`src/rtl/ps2_scan_decoder_if.sv`:
```
// Bundle between the PS/2 scan decoder and its producer/consumer: byte input,
// event FIFO head and status.
interface ps2_scan_decoder_if #(
  parameter int unsigned DEPTH_LOG2 = 2
);
  logic                rx_done_tick;
  logic [7:0]          dato;
  logic                rd_en;
  logic                clr_ovf;
  logic [7:0]          evt_code;
  logic                evt_ext;
  logic                evt_break;
  logic                empty;
  logic                full;
  logic [DEPTH_LOG2:0] count;
  logic                overflow;

  modport master (
    output rx_done_tick, dato, rd_en, clr_ovf,
    input  evt_code, evt_ext, evt_break, empty, full, count, overflow
  );

  modport slave (
    input  rx_done_tick, dato, rd_en, clr_ovf,
    output evt_code, evt_ext, evt_break, empty, full, count, overflow
  );
endinterface

```
`src/rtl/ps2_scan_decoder.sv`:
```
// Assembles PS/2 Set-2 scan-code sequences into key events and buffers them
// in a first-word-fall-through FIFO.
module ps2_scan_decoder #(
  parameter int unsigned DEPTH_LOG2 = 2
) (
  input logic               clk_nexys,
  input logic               reset_n,
  ps2_scan_decoder_if.slave bus
);
  localparam int unsigned         Depth    = 1 << DEPTH_LOG2;
  localparam logic [DEPTH_LOG2:0] DepthCnt = (DEPTH_LOG2 + 1)'(Depth);

  typedef enum logic [1:0] {StIdle, StExt, StBrk, StExtBrk} state_e;

  state_e                state;
  logic [9:0]            mem [Depth];
  logic [DEPTH_LOG2-1:0] wr_ptr;
  logic [DEPTH_LOG2-1:0] rd_ptr;
  logic [DEPTH_LOG2:0]   count;
  logic                  overflow;

  logic       is_status;
  logic       is_e0;
  logic       is_f0;
  logic       push_req;
  logic       do_push;
  logic       do_pop;
  logic       full;
  logic       empty;
  logic [9:0] push_data;
  logic [9:0] head;

  always_comb begin
    is_status = 1'b0;
    case (bus.dato)
      8'h00, 8'hAA, 8'hEE, 8'hFA, 8'hFC, 8'hFE, 8'hFF: is_status = 1'b1;
      default:                                         is_status = 1'b0;
    endcase
    is_e0     = (bus.dato == 8'hE0);
    is_f0     = (bus.dato == 8'hF0);
    push_req  = bus.rx_done_tick && !is_status && !is_e0 && !is_f0;
    push_data = {(state == StExt) || (state == StExtBrk),
                 (state == StBrk) || (state == StExtBrk),
                 bus.dato};
    full      = (count == DepthCnt);
    empty     = (count == '0);
    do_pop    = bus.rd_en && !empty;
    // A full FIFO still accepts the event when the head leaves in the same cycle.
    do_push   = push_req && (!full || do_pop);
  end

  always_ff @(posedge clk_nexys or negedge reset_n) begin
    if (!reset_n) begin
      state <= StIdle;
    end else if (bus.rx_done_tick) begin
      if (is_status) begin
        state <= StIdle;
      end else begin
        case (state)
          StIdle: begin
            if (is_e0)      state <= StExt;
            else if (is_f0) state <= StBrk;
          end
          StExt: begin
            if (is_f0)       state <= StExtBrk;
            else if (!is_e0) state <= StIdle;
          end
          StBrk: begin
            if (is_e0)       state <= StExtBrk;
            else if (!is_f0) state <= StIdle;
          end
          StExtBrk: begin
            if (!is_e0 && !is_f0) state <= StIdle;
          end
          default: state <= StIdle;
        endcase
      end
    end
  end

  always_ff @(posedge clk_nexys or negedge reset_n) begin
    if (!reset_n) begin
      for (int i = 0; i < int'(Depth); i++) mem[i] <= '0;
      wr_ptr   <= '0;
      rd_ptr   <= '0;
      count    <= '0;
      overflow <= 1'b0;
    end else begin
      if (do_push) begin
        mem[wr_ptr] <= push_data;
        wr_ptr      <= wr_ptr + 1'b1;
      end
      if (do_pop) rd_ptr <= rd_ptr + 1'b1;
      if (do_push && !do_pop)      count <= count + 1'b1;
      else if (!do_push && do_pop) count <= count - 1'b1;
      // Set takes priority over a simultaneous clear.
      if (push_req && !do_push) overflow <= 1'b1;
      else if (bus.clr_ovf)     overflow <= 1'b0;
    end
  end

  assign head          = mem[rd_ptr];
  assign bus.evt_code  = empty ? 8'h00 : head[7:0];
  assign bus.evt_break = empty ? 1'b0 : head[8];
  assign bus.evt_ext   = empty ? 1'b0 : head[9];
  assign bus.empty     = empty;
  assign bus.full      = full;
  assign bus.count     = count;
  assign bus.overflow  = overflow;
endmodule

```
`src/flat_wrapper.sv`:
```
// flat-port wrapper written by rule: the top's interface ports become plain ports
module ps2_scan_decoder_flat 
#(
  parameter int unsigned DEPTH_LOG2 = 2
)
  (clk_nexys, reset_n, bus_rx_done_tick, bus_dato, bus_rd_en, bus_clr_ovf, bus_evt_code, bus_evt_ext, bus_evt_break, bus_empty, bus_full, bus_count, bus_overflow);
  ps2_scan_decoder_if #(.DEPTH_LOG2(DEPTH_LOG2)) bus_i ();
  input logic clk_nexys;
  input logic reset_n;
  input wire logic [$bits(bus_i.rx_done_tick)-1:0] bus_rx_done_tick;
  input wire logic [$bits(bus_i.dato)-1:0] bus_dato;
  input wire logic [$bits(bus_i.rd_en)-1:0] bus_rd_en;
  input wire logic [$bits(bus_i.clr_ovf)-1:0] bus_clr_ovf;
  output wire logic [$bits(bus_i.evt_code)-1:0] bus_evt_code;
  output wire logic [$bits(bus_i.evt_ext)-1:0] bus_evt_ext;
  output wire logic [$bits(bus_i.evt_break)-1:0] bus_evt_break;
  output wire logic [$bits(bus_i.empty)-1:0] bus_empty;
  output wire logic [$bits(bus_i.full)-1:0] bus_full;
  output wire logic [$bits(bus_i.count)-1:0] bus_count;
  output wire logic [$bits(bus_i.overflow)-1:0] bus_overflow;
  assign bus_i.rx_done_tick = bus_rx_done_tick;
  assign bus_i.dato = bus_dato;
  assign bus_i.rd_en = bus_rd_en;
  assign bus_i.clr_ovf = bus_clr_ovf;
  assign bus_evt_code = bus_i.evt_code;
  assign bus_evt_ext = bus_i.evt_ext;
  assign bus_evt_break = bus_i.evt_break;
  assign bus_empty = bus_i.empty;
  assign bus_full = bus_i.full;
  assign bus_count = bus_i.count;
  assign bus_overflow = bus_i.overflow;
  ps2_scan_decoder #(.DEPTH_LOG2(DEPTH_LOG2)) u_core (.clk_nexys(clk_nexys), .reset_n(reset_n), .bus(bus_i));
endmodule
```
`config.mk`:
```
export PLATFORM = ihp-sg13g2
export DESIGN_NAME = ps2_scan_decoder_flat
export DESIGN_NICKNAME = d
export VERILOG_FILES = /design/src/rtl/ps2_scan_decoder_if.sv /design/src/rtl/ps2_scan_decoder.sv /design/src/flat_wrapper.sv
export SDC_FILE = /design/constraint.sdc
export NUM_CORES = 1
export LEC_CHECK = 0
export CORE_ASPECT_RATIO = 0.8
export CORE_MARGIN = 20
export CORE_UTILIZATION = 28
export CTS_CLUSTER_SIZE = 8
export DETAILED_ROUTE_END_ITERATION = 10
export DONT_BUFFER_PORTS = 1
export GPL_ROUTABILITY_DRIVEN = 0
export PLACE_DENSITY_LB_ADDON = 0.2
export SETUP_SLACK_MARGIN = 0.5
export SLEW_MARGIN = 15
export SYNTH_ARGS = -nofsm -noshare
export SYNTH_HDL_FRONTEND = slang
export SYNTH_SLANG_ARGS = --single-unit
```
`constraint.sdc`:
```
create_clock -name clk_nexys -period 1.96 [get_ports clk_nexys]
set_clock_uncertainty 0.1 [all_clocks]
set_input_delay 0.294 -clock clk_nexys [delete_from_list [all_inputs] [get_ports clk_nexys]]
set_output_delay 0.294 -clock clk_nexys [all_outputs]
set_load 0.05 [all_outputs]
```
# ---- After elaboration in Yosys (flattened, before gate mapping)
# Index checks and enable logic that the tools add are counted.
dict set report classes {
  order_cmp 3
  n_eq_ne 16
  n_addsub 4
  bitwise_logic 2
  mux 23
  n_reduce_logical 27
}
# operator count
set ops {}
lappend ops {{$eq A8 B8 Y1 const B} 8}
lappend ops {{$bwmux W40} 1}
lappend ops {{$mux W10} 3}
lappend ops {{$bmux W10 S2} 1}
lappend ops {{$demux W10 S2} 1}
lappend ops {{$mux W2} 8}
lappend ops {{$logic_and A1 B1 Y1} 10}
lappend ops {{$logic_not A8 Y1} 1}
lappend ops {{$mux W8} 1}
lappend ops {{$pmux W2 S4} 1}
lappend ops {{$logic_not A1 Y1} 7}
lappend ops {{$reduce_or A7 Y1} 1}
lappend ops {{$ge A3 B3 Y1 const B} 2}
lappend ops {{$mux W3} 2}
lappend ops {{$not A2 Y3} 2}
lappend ops {{$mux W1} 5}
lappend ops {{$reduce_and A5 Y1} 1}
lappend ops {{$add A2 B1 Y2 const B} 2}
lappend ops {{$eq A2 B2 Y1 const B} 2}
lappend ops {{$ne A4 B1 Y1 const B} 1}
lappend ops {{$ne A4 B2 Y1 const B} 1}
lappend ops {{$ne A4 B3 Y1 const B} 1}
lappend ops {{$reduce_bool A2 Y1} 2}
lappend ops {{$add A3 B1 Y3 const B} 1}
lappend ops {{8 further kinds} 10}
dict set report word_totals {
  reg_bits 50
  wordCells 84
}

# ---- Logic depth before layout (Yosys ltp)
# Gate-level depths: netlist of the first run.
dict set report depth {
  ltp_word 12
  mapped_depth 9
  mapped_depth_nobuf 6
}

# ---- Worst setup path after synthesis of the first run
# No wires, ideal clock.
dict set report synth_timing {
  kind {reg2out}
  startpoint {register u_core.rd_ptr[0]}
  endpoint {output port bus_evt_code[0]}
  path_stages_with_launch 5
  path_buffers 2
  t_arrival_ns 1.199
  path_slack_ns 0.367
  required_time_ns 1.566
  cell_sequence {dfrbpq_1 buf_1 buf_1 mux4_1 nor2b_1}
}
dict set report synth_via {
  elab_chain_len 5
}
# item line_no
set synth_rtl {}
lappend synth_rtl {{start: declaration} ps2_scan_decoder.sv:18} ;# logic [DEPTH_LOG2-1:0] rd_ptr;
lappend synth_rtl {{start signal: assignment} ps2_scan_decoder.sv:93} ;# if (do_pop) rd_ptr <= rd_ptr + 1'b1;
lappend synth_rtl {{$not A2 Y3 (not written as such)} ps2_scan_decoder.sv:102} ;# assign head = mem[rd_ptr];
lappend synth_rtl {{$bmux W10 S2} ps2_scan_decoder.sv:102}
lappend synth_rtl {{$mux W10 (not written as such) (2 in a row)} ps2_scan_decoder.sv:102}
lappend synth_rtl {{$mux W8} ps2_scan_decoder.sv:103} ;# assign bus.evt_code = empty ? 8'h00 : head[7:0];
lappend synth_rtl {{end: declaration} flat_wrapper.sv:14} ;# output wire logic [$bits(bus_i.evt_code)-1:0] bus_evt_code;
# No other way between the ends. The select of a mux whose other input is x is not followed.

# ---- Worst setup path after layout of the first run
dict set report layout_timing {
  startpoint {input port bus_dato[1]}
  endpoint {register u_core.mem[39] in the netlist's numbering}
}
dict set report layout_via {
  elab_chain_len 8
}
# item line_no
set layout_rtl {}
lappend layout_rtl {{start: declaration} flat_wrapper.sv:11} ;# input wire logic [$bits(bus_i.dato)-1:0] bus_dato;
lappend layout_rtl {{$eq A8 B8 Y1 or $logic_not A8 Y1 (tied branches)} ps2_scan_decoder.sv:35} ;# case (bus.dato)
lappend layout_rtl {{$reduce_or A7 Y1} ps2_scan_decoder.sv:35}
lappend layout_rtl {{$mux W1} ps2_scan_decoder.sv:35}
lappend layout_rtl {{$logic_not A1 Y1} ps2_scan_decoder.sv:41} ;# push_req = bus.rx_done_tick && !is_status && !is_e0 && !is_f0;
lappend layout_rtl {{$logic_and A1 B1 Y1 (2 in a row)} ps2_scan_decoder.sv:41}
lappend layout_rtl {{$logic_and A1 B1 Y1 *} ps2_scan_decoder.sv:41}
lappend layout_rtl {{$logic_and A1 B1 Y1 *} ps2_scan_decoder.sv:49} ;# do_push = push_req && (!full || do_pop);
lappend layout_rtl {{end signal: indexed assignment} ps2_scan_decoder.sv:90} ;# mem[wr_ptr] <= push_data;
lappend layout_rtl {{end: declaration} ps2_scan_decoder.sv:16} ;# logic [9:0] mem [Depth];
# Mark *: on every way between the ends. The rest lies on a longest branch, timed or not.
# A chain may end at the register's enable or synchronous reset.

==> results.py, run 1 <==
metrics = {
    "critical_path": {
        "path_class": "in -> reg",
        "crit_start": "bus_dato[1]",
        "critical_path.endpoint_type": "register",
        "required_ns": 1.92,
        "arrival_ns": 1.40,
        "ff2ff_path_depth": 7,
        "rr_startpoint": "u_core.bus.count[0]$_DFFE_PN0P_",
        "crit_fanout": 11,
        "r2r-end": "u_core.mem[39]$_DFFE_PN0P_",
        "cp-start-kind": "input pin",
        "r2r_setup_slack_ns": 0.56,
    },
    "clock_tree": {
        "cts_tree": "done",
        "cts_buffer_depth": 2,
        "cts_max_level": 3,
        "clock-sinks": 50,
        "cts_buffers": 9,
        "root_buffer": "buf_8",
        "clkLatencyLatePin_ns": 0.18,
        "clkTransAtPathRegs_ns": 0.03,
        "hold_buffers": 0,
    },
    "route": {
        "viasPerCell": 6.84,
        "drt-initial-drc-count": 44,
        "wl_metal2_mm": 4.03,
        "num_vias": 1512,
        "metal4_length_um": 46,
        "routed.top_layer": "Metal4",
        "drc": 0,
        "drt-total-wl_mm": 8.02,
        "wire_per_inst_um": 36.3,
        "routed-wl-metal3_mm": 3.95,
        "first_pass_iters": 4,
        "final_antenna_net_count": 0,
    },
    "die": {
        "die_area_um2": 28300,
        "die_h_um": 155,
        "die_x_um": 183,
        "core_region_area_um2": 15700,
        "start_util_pct": 29.3,
        "io_pins": 29,
        "taps": 0,
        "row_count": 29,
    },
    "min_path": {
        "hp-class": "in -> reg",
        "hold_end": "u_core.state[1]$_DFFE_PN0P_",
        "min_delay_path_depth": 1,
        "hp-start": "bus_rx_done_tick",
    },
    "timing": {
        "period_minus_slack_ns": 1.44,
        "setup_violations": 0,
        "worstMarginPinSlew_ns": 0.331,
        "drv_fanout": 0,
        "fmax_ghz": 0.696,
        "period_share_pct": 73.3,
        "maxSlewViolCount": 0,
        "finalSetupTns_ns": 0,
        "rsz0062_at_grt": "true",
        "worst_slack_ns": 0.523,
        "relSlewSlack_pct": 86.8,
        "hold_viol": 0,
    },
    "outcome": {
        "outcome": "complete, no violations",
    },
    "global_route": {
        "antenna_found_initial": 0,
        "grt_start_max_net_pins": 51,
        "overflow": 0,
        "track_usage_pct": 3.97,
        "grt_pass1_vias": 1701,
        "grt_pass1_wl_mm": 12.1,
    },
    "final_layout": {
        "nets": 230,
        "drive_above_1_share_pct": 20.8,
        "num_antenna_cells": 0,
        "areaGrowthSynthToFinish_pct": 7.34,
        "fin_area_um2": 4940,
    },
    "synth": {
        "ys.flop_type": "dfrbpq_1",
        "postSynthCellCount": 194,
        "yosys-top-cells-count": "dfrbpq_1, mux2_1, nor2b_1",
        "synth_top_area_share_pct": 53.3,
        "synth_cell_types": 31,
        "synth_area_um2": 4600,
        "synthesis.nets": 207,
        "seq_area_frac_synth_pct": 53.3,
        "ys_seq_elements": 50,
        "yosys_warnings": 1,
        "synth.avg_cell_area_um2": 23.7,
        "synth_top_cell_by_area": "dfrbpq_1",
        "yosysMostFrequentCell": "dfrbpq_1",
        "synth.area.top_cells": "dfrbpq_1, mux2_1, mux4_1",
    },
    "power_and_ir_drop": {
        "p_leak_nw": 702,
        "cellPowerDensity_nw_per_um2": 903,
        "total_power_mw": 4.46,
        "ir_drop_uv": 5930,
    },
    "place": {
        "dp_hpwl_mm": 5.73,
        "preCtsSetupSlack_ns": 0.284,
        "place_area_um2": 4600,
        "port_buffers": 0,
    },
    "run": {
        "drv_cap": 0,
    },
}
-- critical path, cell delays in order --
cell	delay, ns
or2_1	0.10
a221oi_1	0.16
o21ai_1	0.13
or3_2	0.21
nor3_2	0.15
buf_1	0.17
mux2_1	0.18
-- metrics by stage --
| stage | utilization (%) | cells | hold WS [ns] |
|---|---|---|---|
| floorplan | - | 194 | 0.199 |
| global placement | 29.3 | 203 | 0.210 |
| detailed placement | 29.3 | 203 | 0.209 |
| CTS | 31.3 | 220 | 0.0948 |
| global route | 31.5 | 221 | 0.0941 |
| finish | 31.5 | 221 | 0.102 |
-- per-layer routing --
metal / vias to the layer above / global-route usage, %
Metal5: - / 0
Metal4: 0 / 0
Metal3: 11 / 6.95
Metal2: 700 / 9.18
Metal1: 801 / -
-- how the worst max path moves through the flow --
stage | end | slack, ns | cells after the start
6_report | u_core.mem[39]$_DFFE_PN0P_ | 0.52 | 7
5_1_grt | u_core.mem[39]$_DFFE_PN0P_ | 0.48 | 7
4_1_cts | u_core.mem[31]$_DFFE_PN0P_ | 0.51 | 7
3_5_place_dp | u_core.mem[10]$_DFFE_PN0P_ | 0.28 | 7
3_3_place_gp | u_core.mem[14]$_DFFE_PN0P_ | 0.30 | 7
2_1_floorplan | u_core.mem[18]$_DFFE_PN0P_ | 0.45 | 9
-- power breakdown --
part	total, mW	switching, mW	internal [mW]
combinational	1.64	0.786	0.857
sequential	2.21	0.187	2.02
clock	0.606	0.258	0.347
total	4.46	1.23	3.23
-- logic make-up (layout without fill, tap and decap cells) --
group / after synthesis / count (layout) / synth area share (%)
simple gates: 52 / 52 / 11.3
mux: 51 / 51 / 24.5
flops: 50 / 50 / 53.3
buf+inv: 20 / 47 / 5.88
compound gates: 18 / 18 / 4.02
xor+xnor: 3 / 3 / 0.947
-- cell usage in the layout, fill, tap and decap left out, types with 3 or more instances in the layout --
cell	n
nand3_1	3
a21oi_1	4
dfrbpq_1	48
and2_1	3
buf_2	8
nor2b_2	9
nor3_2	4
nor2_1	6
mux4_1	10
o21ai_1	8
inv_1	12
buf_8	11
buf_4	7
nand2_1	5
mux2_1	39
nor4_1	4
buf_1	9
and3_1	3
-- state kept, by name, summed over array words and instances, names as in the netlist --
signal / count
u_core.mem: 40
u_core.bus.count: 3
u_core.bus.overflow: 1
u_core.wr_ptr: 2
u_core.state: 2
u_core.rd_ptr: 2
-- final cells by class --
class	instances	area, µm²
inverters	6	32.7
multi-input cells	124	1920
clock inverters	6	32.7
flip-flops and latches	50	2450
fillers	998	10700
repair buffers	26	287
clock buffers	9	212
-- timing repair --
action	CTS	global route
resized for setup	10	3
setup buffers	2	1
endpoints found under the setup margin	16	11
pin swaps	0	1
Power figures use the tool's default switching activity.
==> run 2, diff against run 1 <==
- ABC_AREA: not set -> 1
- clock period: 1.96 -> 1.3 ns (I/O delays scaled with it)
==> results.py, run 2 <==
metrics = {
    "power_and_ir_drop": {
        "cellPowerDensity_nw_per_um2": 1230,
        "p_leak_nw": 628,
        "total_power_mw": 8.14,
        "ir_drop_uv": 16400,
    },
    "timing": {
        "worstMarginPinSlew_ns": 0.136,
        "worst_slack_ns": 0.0724,
        "drv_fanout": 0,
        "whs_ns": 0.0210,
        "relSlewSlack_pct": 94.6,
        "rsz0062_at_grt": "true",
        "setup_violations": 0,
        "maxSlewViolCount": 0,
        "period_share_pct": 94.4,
        "fmax_ghz": 0.815,
        "finalSetupTns_ns": 0,
        "hold_viol": 0,
        "period_minus_slack_ns": 1.23,
    },
    "clock_tree": {
        "clock-sinks": 50,
        "clkTransAtPathRegs_ns": 0.03,
        "cts_buffer_depth": 2,
        "cts_max_level": 3,
        "cts_tree": "done",
        "clkLatencyLatePin_ns": 0.18,
        "cts_buffers": 9,
        "root_buffer": "buf_8",
    },
    "route": {
        "drt-initial-drc-count": 90,
        "drt-total-wl_mm": 9.95,
        "drc": 0,
        "metal4_length_um": 37,
        "final_antenna_net_count": 0,
        "wire_per_inst_um": 24.7,
        "first_pass_iters": 4,
        "viasPerCell": 5.65,
        "wl_metal2_mm": 5.08,
        "num_vias": 2277,
        "routed-wl-metal3_mm": 4.83,
    },
    "global_route": {
        "overflow": 0,
        "track_usage_pct": 4.82,
        "grt_pass1_wl_mm": 15.7,
        "grt_pass1_vias": 2490,
        "antenna_found_initial": 0,
        "grt_start_max_net_pins": 51,
    },
    "final_layout": {
        "reg.largest.list": "u_core.mem x40, u_core.bus.count x3",
        "num_antenna_cells": 0,
        "fillCellCount": 993,
        "final_cell_mix": "nand2_2, o21ai_1, dfrbpq_1",
        "drive_above_1_share_pct": 39.2,
        "final_util_pct": 41.7,
        "areaGrowthSynthToFinish_pct": 40.8,
        "fin_area_um2": 6610,
        "regMostFlops": "u_core.mem",
        "fin_cells": 403,
        "nets": 412,
        "largest_register_ff_count": 40,
    },
    "min_path": {
        "hp-class": "in -> async",
    },
    "die": {
        "die_x_um": 185,
        "die_area_um2": 28800,
        "start_util_pct": 29.6,
        "row_count": 29,
        "taps": 0,
        "die_h_um": 156,
        "io_pins": 29,
        "core_region_area_um2": 15800,
    },
    "critical_path": {
        "crit_start": "u_core.rd_ptr[0]$_DFFE_PN0P_",
        "required_ns": 1.00,
        "rr_startpoint": "u_core.bus.count[0]$_DFFE_PN0P_",
        "worstPathCellList": "inv_8 -> buf_16 -> nand2b_1 -> nand3_1 -> a21oi_2 -> buf_8",
        "cp_slowest_stage_delay_ns": 0.23,
        "critical_path.endpoint_type": "output port",
        "path_class": "reg -> out",
        "ff2ff_path_depth": 11,
        "cp-start-kind": "register",
        "crit_fanout": 7,
        "arrival_ns": 0.93,
        "slowest_stage": "dfrbpq_2",
    },
    "place": {
        "preCtsSetupSlack_ns": -0.109,
        "place_inst": 356,
        "dp_hpwl_mm": 6.96,
        "place_area_um2": 5330,
        "port_buffers": 0,
    },
    "synth": {
        "synth_area_um2": 4700,
        "synth_cell_types": 20,
        "ys.flop_type": "dfrbpq_1",
        "synthesis.nets": 331,
        "yosysMostFrequentCell": "nand2_1",
        "yosys-top-cells-count": "nand2_1, o21ai_1, dfrbpq_1",
        "synth_top_area_share_pct": 52.2,
        "seq_area_frac_synth_pct": 52.2,
        "synth_top_cell_by_area": "dfrbpq_1",
        "synth.avg_cell_area_um2": 14.8,
        "synth.area.top_cells": "dfrbpq_1, o21ai_1, nand2_1",
        "postSynthCellCount": 318,
        "ys_seq_elements": 50,
        "yosys_warnings": 1,
    },
    "run": {
        "drv_cap": 0,
    },
    "outcome": {
        "outcome": "complete, no violations",
    },
}
run 2: cell count changes after synthesis, sizes merged, moves of 4 or more:
cell,delta
a21oi,+17
and3,-4
inv,+27
mux2,-41
mux4,-10
nand2,+69
nand2b,+22
nand3,+19
nor2,+7
nor2b,-10
nor4,-4
o21ai,+46
xnor2,+4
run 2: worst paths after layout:
kind	to	slack, ns
worst min register to register	u_core.mem[30]$_DFFE_PN0P_	0.18
worst max register to register	u_core.bus.count[1]$_DFFE_PN0P_	0.08
worst max-delay path	bus_evt_code[6]	0.07
max in group asynchronous	u_core.mem[34]$_DFFE_PN0P_	1.03
worst min-delay path	u_core.bus.count[2]$_DFFE_PN0P_	0.02
min in group clk_nexys	u_core.state[1]$_DFFE_PN0P_	0.03
run 2: layout make-up:
type	instances	area, µm²	share of cell area, %
flip-flops and latches	50	2460	37.2
multi-input cells	220	2180	32.9
repair buffers	85	1480	22.4
inverters	33	249	3.76
clock buffers	9	212	3.21
clock inverters	6	32.7	0.494
run 2: repair_timing:
action / 4_1_cts / 5_1_grt
pin swaps: 17 / 16
gates resized for setup: 105 / 24
setup buffers: 22 / 10
endpoints found under the setup margin: 66 / 65
hold buffers: 0 / 0
run 2: kinds of logic after synthesis:
family          count (synthesis)  share of synthesized area (%)
compound gates                 75                           14.5
buf+inv                        48                           6.96
simple gates                  140                           24.8
flops                          50                           52.2
xor+xnor                        5                           1.55
run 2: report_power, final:
part           switching (mW)  total (mW)  internal [mW]
Combinational            1.88        3.93           2.04
Clock                   0.402       0.927          0.524
Sequential              0.308        3.29           2.98
run 2: critical path, delay by kind of cell (launching register included):
family                 cells  cell delay (ns)
buffers and inverters      3             0.25
AND/OR/NAND/NOR            2             0.17
AO/OA/AOI/OAI              1             0.12
flip-flops                 1             0.23
run 2: metal layers:
layer / vias to the layer above / share of wire, % / GRT usage (%)
Metal1: 1237 / - / -
Metal2: 1030 / 51 / 10.8
Metal3: 10 / 49 / 8.65
Metal4: 0 / 0.37 / 0
Metal5: - / 0 / 0
==> run 3, diff against run 2 <==
- CORE_MARGIN: 20 -> not set
- CTS_CLUSTER_SIZE: 8 -> 5
==> results.py, run 3 (same netlist as run 2, synthesis figures left out) <==
metrics = {
    "power_and_ir_drop": {
        "p_leak_nw": 662,
        "cellPowerDensity_nw_per_um2": 1220,
        "ir_drop_uv": 9710,
    },
    "clock_tree": {
        "cts_max_level": 3,
        "root_buffer": "buf_8",
        "clock-sinks": 50,
        "cts_buffers": 9,
        "clkLatencyLatePin_ns": 0.18,
        "clkTransAtPathRegs_ns": 0.03,
        "cts_tree": "done",
        "hold_buffers": 0,
        "cts_buffer_depth": 2,
    },
    "die": {
        "io_pins": 29,
        "die_x_um": 180,
        "taps": 0,
        "row_count": 30,
        "die_h_um": 151,
        "die_area_um2": 27100,
        "start_util_pct": 28.7,
        "core_region_area_um2": 16400,
    },
    "final_layout": {
        "drive_above_1_share_pct": 38.7,
        "fillCellCount": 1021,
        "num_antenna_cells": 0,
        "regMostFlops": "u_core.mem",
        "areaGrowthSynthToFinish_pct": 41.5,
        "final_cell_mix": "o21ai_1, nand2_2, dfrbpq_1",
        "fin_area_um2": 6640,
        "nets": 422,
        "layout_commonest_cell": "o21ai_1",
        "final_util_pct": 40.5,
        "reg.largest.list": "u_core.mem x40, u_core.bus.count x3",
        "largest_register_ff_count": 40,
    },
    "route": {
        "first_pass_iters": 4,
        "final_antenna_net_count": 0,
        "num_vias": 2300,
        "viasPerCell": 5.57,
        "wire_per_inst_um": 24.4,
        "drc": 0,
        "drt-total-wl_mm": 10.1,
        "drt-initial-drc-count": 98,
    },
    "timing": {
        "maxSlewViolCount": 0,
        "hold_viol": 0,
        "relSlewSlack_pct": 94.0,
        "whs_ns": 0.0174,
        "fmax_ghz": 0.830,
        "period_share_pct": 92.7,
        "rsz0062_at_grt": "true",
        "drv_fanout": 0,
        "setup_violations": 0,
        "worst_slack_ns": 0.0946,
        "worstMarginPinSlew_ns": 0.150,
        "period_minus_slack_ns": 1.21,
    },
    "critical_path": {
        "path_class": "reg -> out",
        "required_ns": 1.00,
        "cp-start-kind": "register",
        "arrival_ns": 0.91,
        "critical_path.endpoint_type": "output port",
        "crit_fanout": 7,
    },
    "global_route": {
        "grt_start_max_net_pins": 51,
        "use_metal4_pct": 0,
        "busiest_layer": "Metal2",
        "grt_pass1_vias": 2482,
        "grt_pass1_wl_mm": 16.0,
        "grt_util_metal2_pct": 12.2,
        "overflow": 0,
        "antenna_found_initial": 0,
        "track_usage_pct": 5.34,
        "grt.metal3_usage_pct": 9.45,
    },
    "place": {
        "dp_hpwl_mm": 6.98,
        "preCtsSetupSlack_ns": -0.119,
        "port_buffers": 0,
        "place_area_um2": 5410,
    },
    "run": {
        "drv_cap": 0,
    },
    "outcome": {
        "outcome": "complete, no violations",
    },
    "min_path": {
        "hp-class": "in -> async",
    },
}
## run 3: cell types whose count changed in the layout (fill, tap and decap cells not counted), sizes merged
cell  previous run  this run
buf             94       104
## run 3: cell type report
class	instances	area [µm²]	area share [%]
multi-input cells	220	2190	33.0
clock inverters	6	32.7	0.492
inverters	33	254	3.82
repair buffers	95	1490	22.4
flip-flops and latches	50	2460	37.0
clock buffers	9	212	3.20
## run 3: metal layers
metal   share of wire, %  wire length, µm
Metal3                48             4810
Metal2                52             5210
Metal5                 0                0
Metal4              0.59               59
## run 3: per-stage QoR
| stage | power [mW] | TNS [ns] | instances |
|---|---|---|---|
| floorplan | 5.17 | -2.68 | 318 |
| global placement | 6.22 | -1.80 | 362 |
| detailed placement | 6.24 | -2.87 | 362 |
| CTS | 8.05 | 0 | 409 |
| global route | 8.57 | 0 | 413 |
| finish | 8.13 | 0 | 413 |
## run 3: repair_timing
item | 4_1_cts | 5_1_grt
pin swaps | 34 | 13
setup buffers | 32 | 4
resized for setup | 103 | 18
setup endpoints to repair | 66 | 64
## run 3: power breakdown
group	switching (mW)	internal (mW)
Sequential	0.288	2.98
Clock	0.408	0.524
Combinational	1.93	2.00
## run 3: final timing paths
check	from	end	slack, ns	cells after the start
max	u_core.rd_ptr[0]$_DFFE_PN0P_	bus_evt_code[6]	0.09	6
min	reset_n	u_core.bus.overflow$_DFFE_PN0P_	0.02	0
max reg2reg	u_core.bus.count[1]$_DFFE_PN0P_	u_core.bus.count[2]$_DFFE_PN0P_	0.13	10
min reg2reg	u_core.mem[32]$_DFFE_PN0P_	u_core.mem[32]$_DFFE_PN0P_	0.18	2
max in group asynchronous	reset_n	u_core.mem[21]$_DFFE_PN0P_	1.04	0
min in group clk_nexys	bus_rx_done_tick	u_core.state[0]$_DFFE_PN0P_	0.02	2
## run 3: critical path, cell delays in order (launching register included)
cell      delay, ns
dfrbpq_2       0.22
inv_8          0.05
buf_16         0.08
nand2b_1       0.04
nand3_1        0.09
a21oi_2        0.12
buf_8          0.11
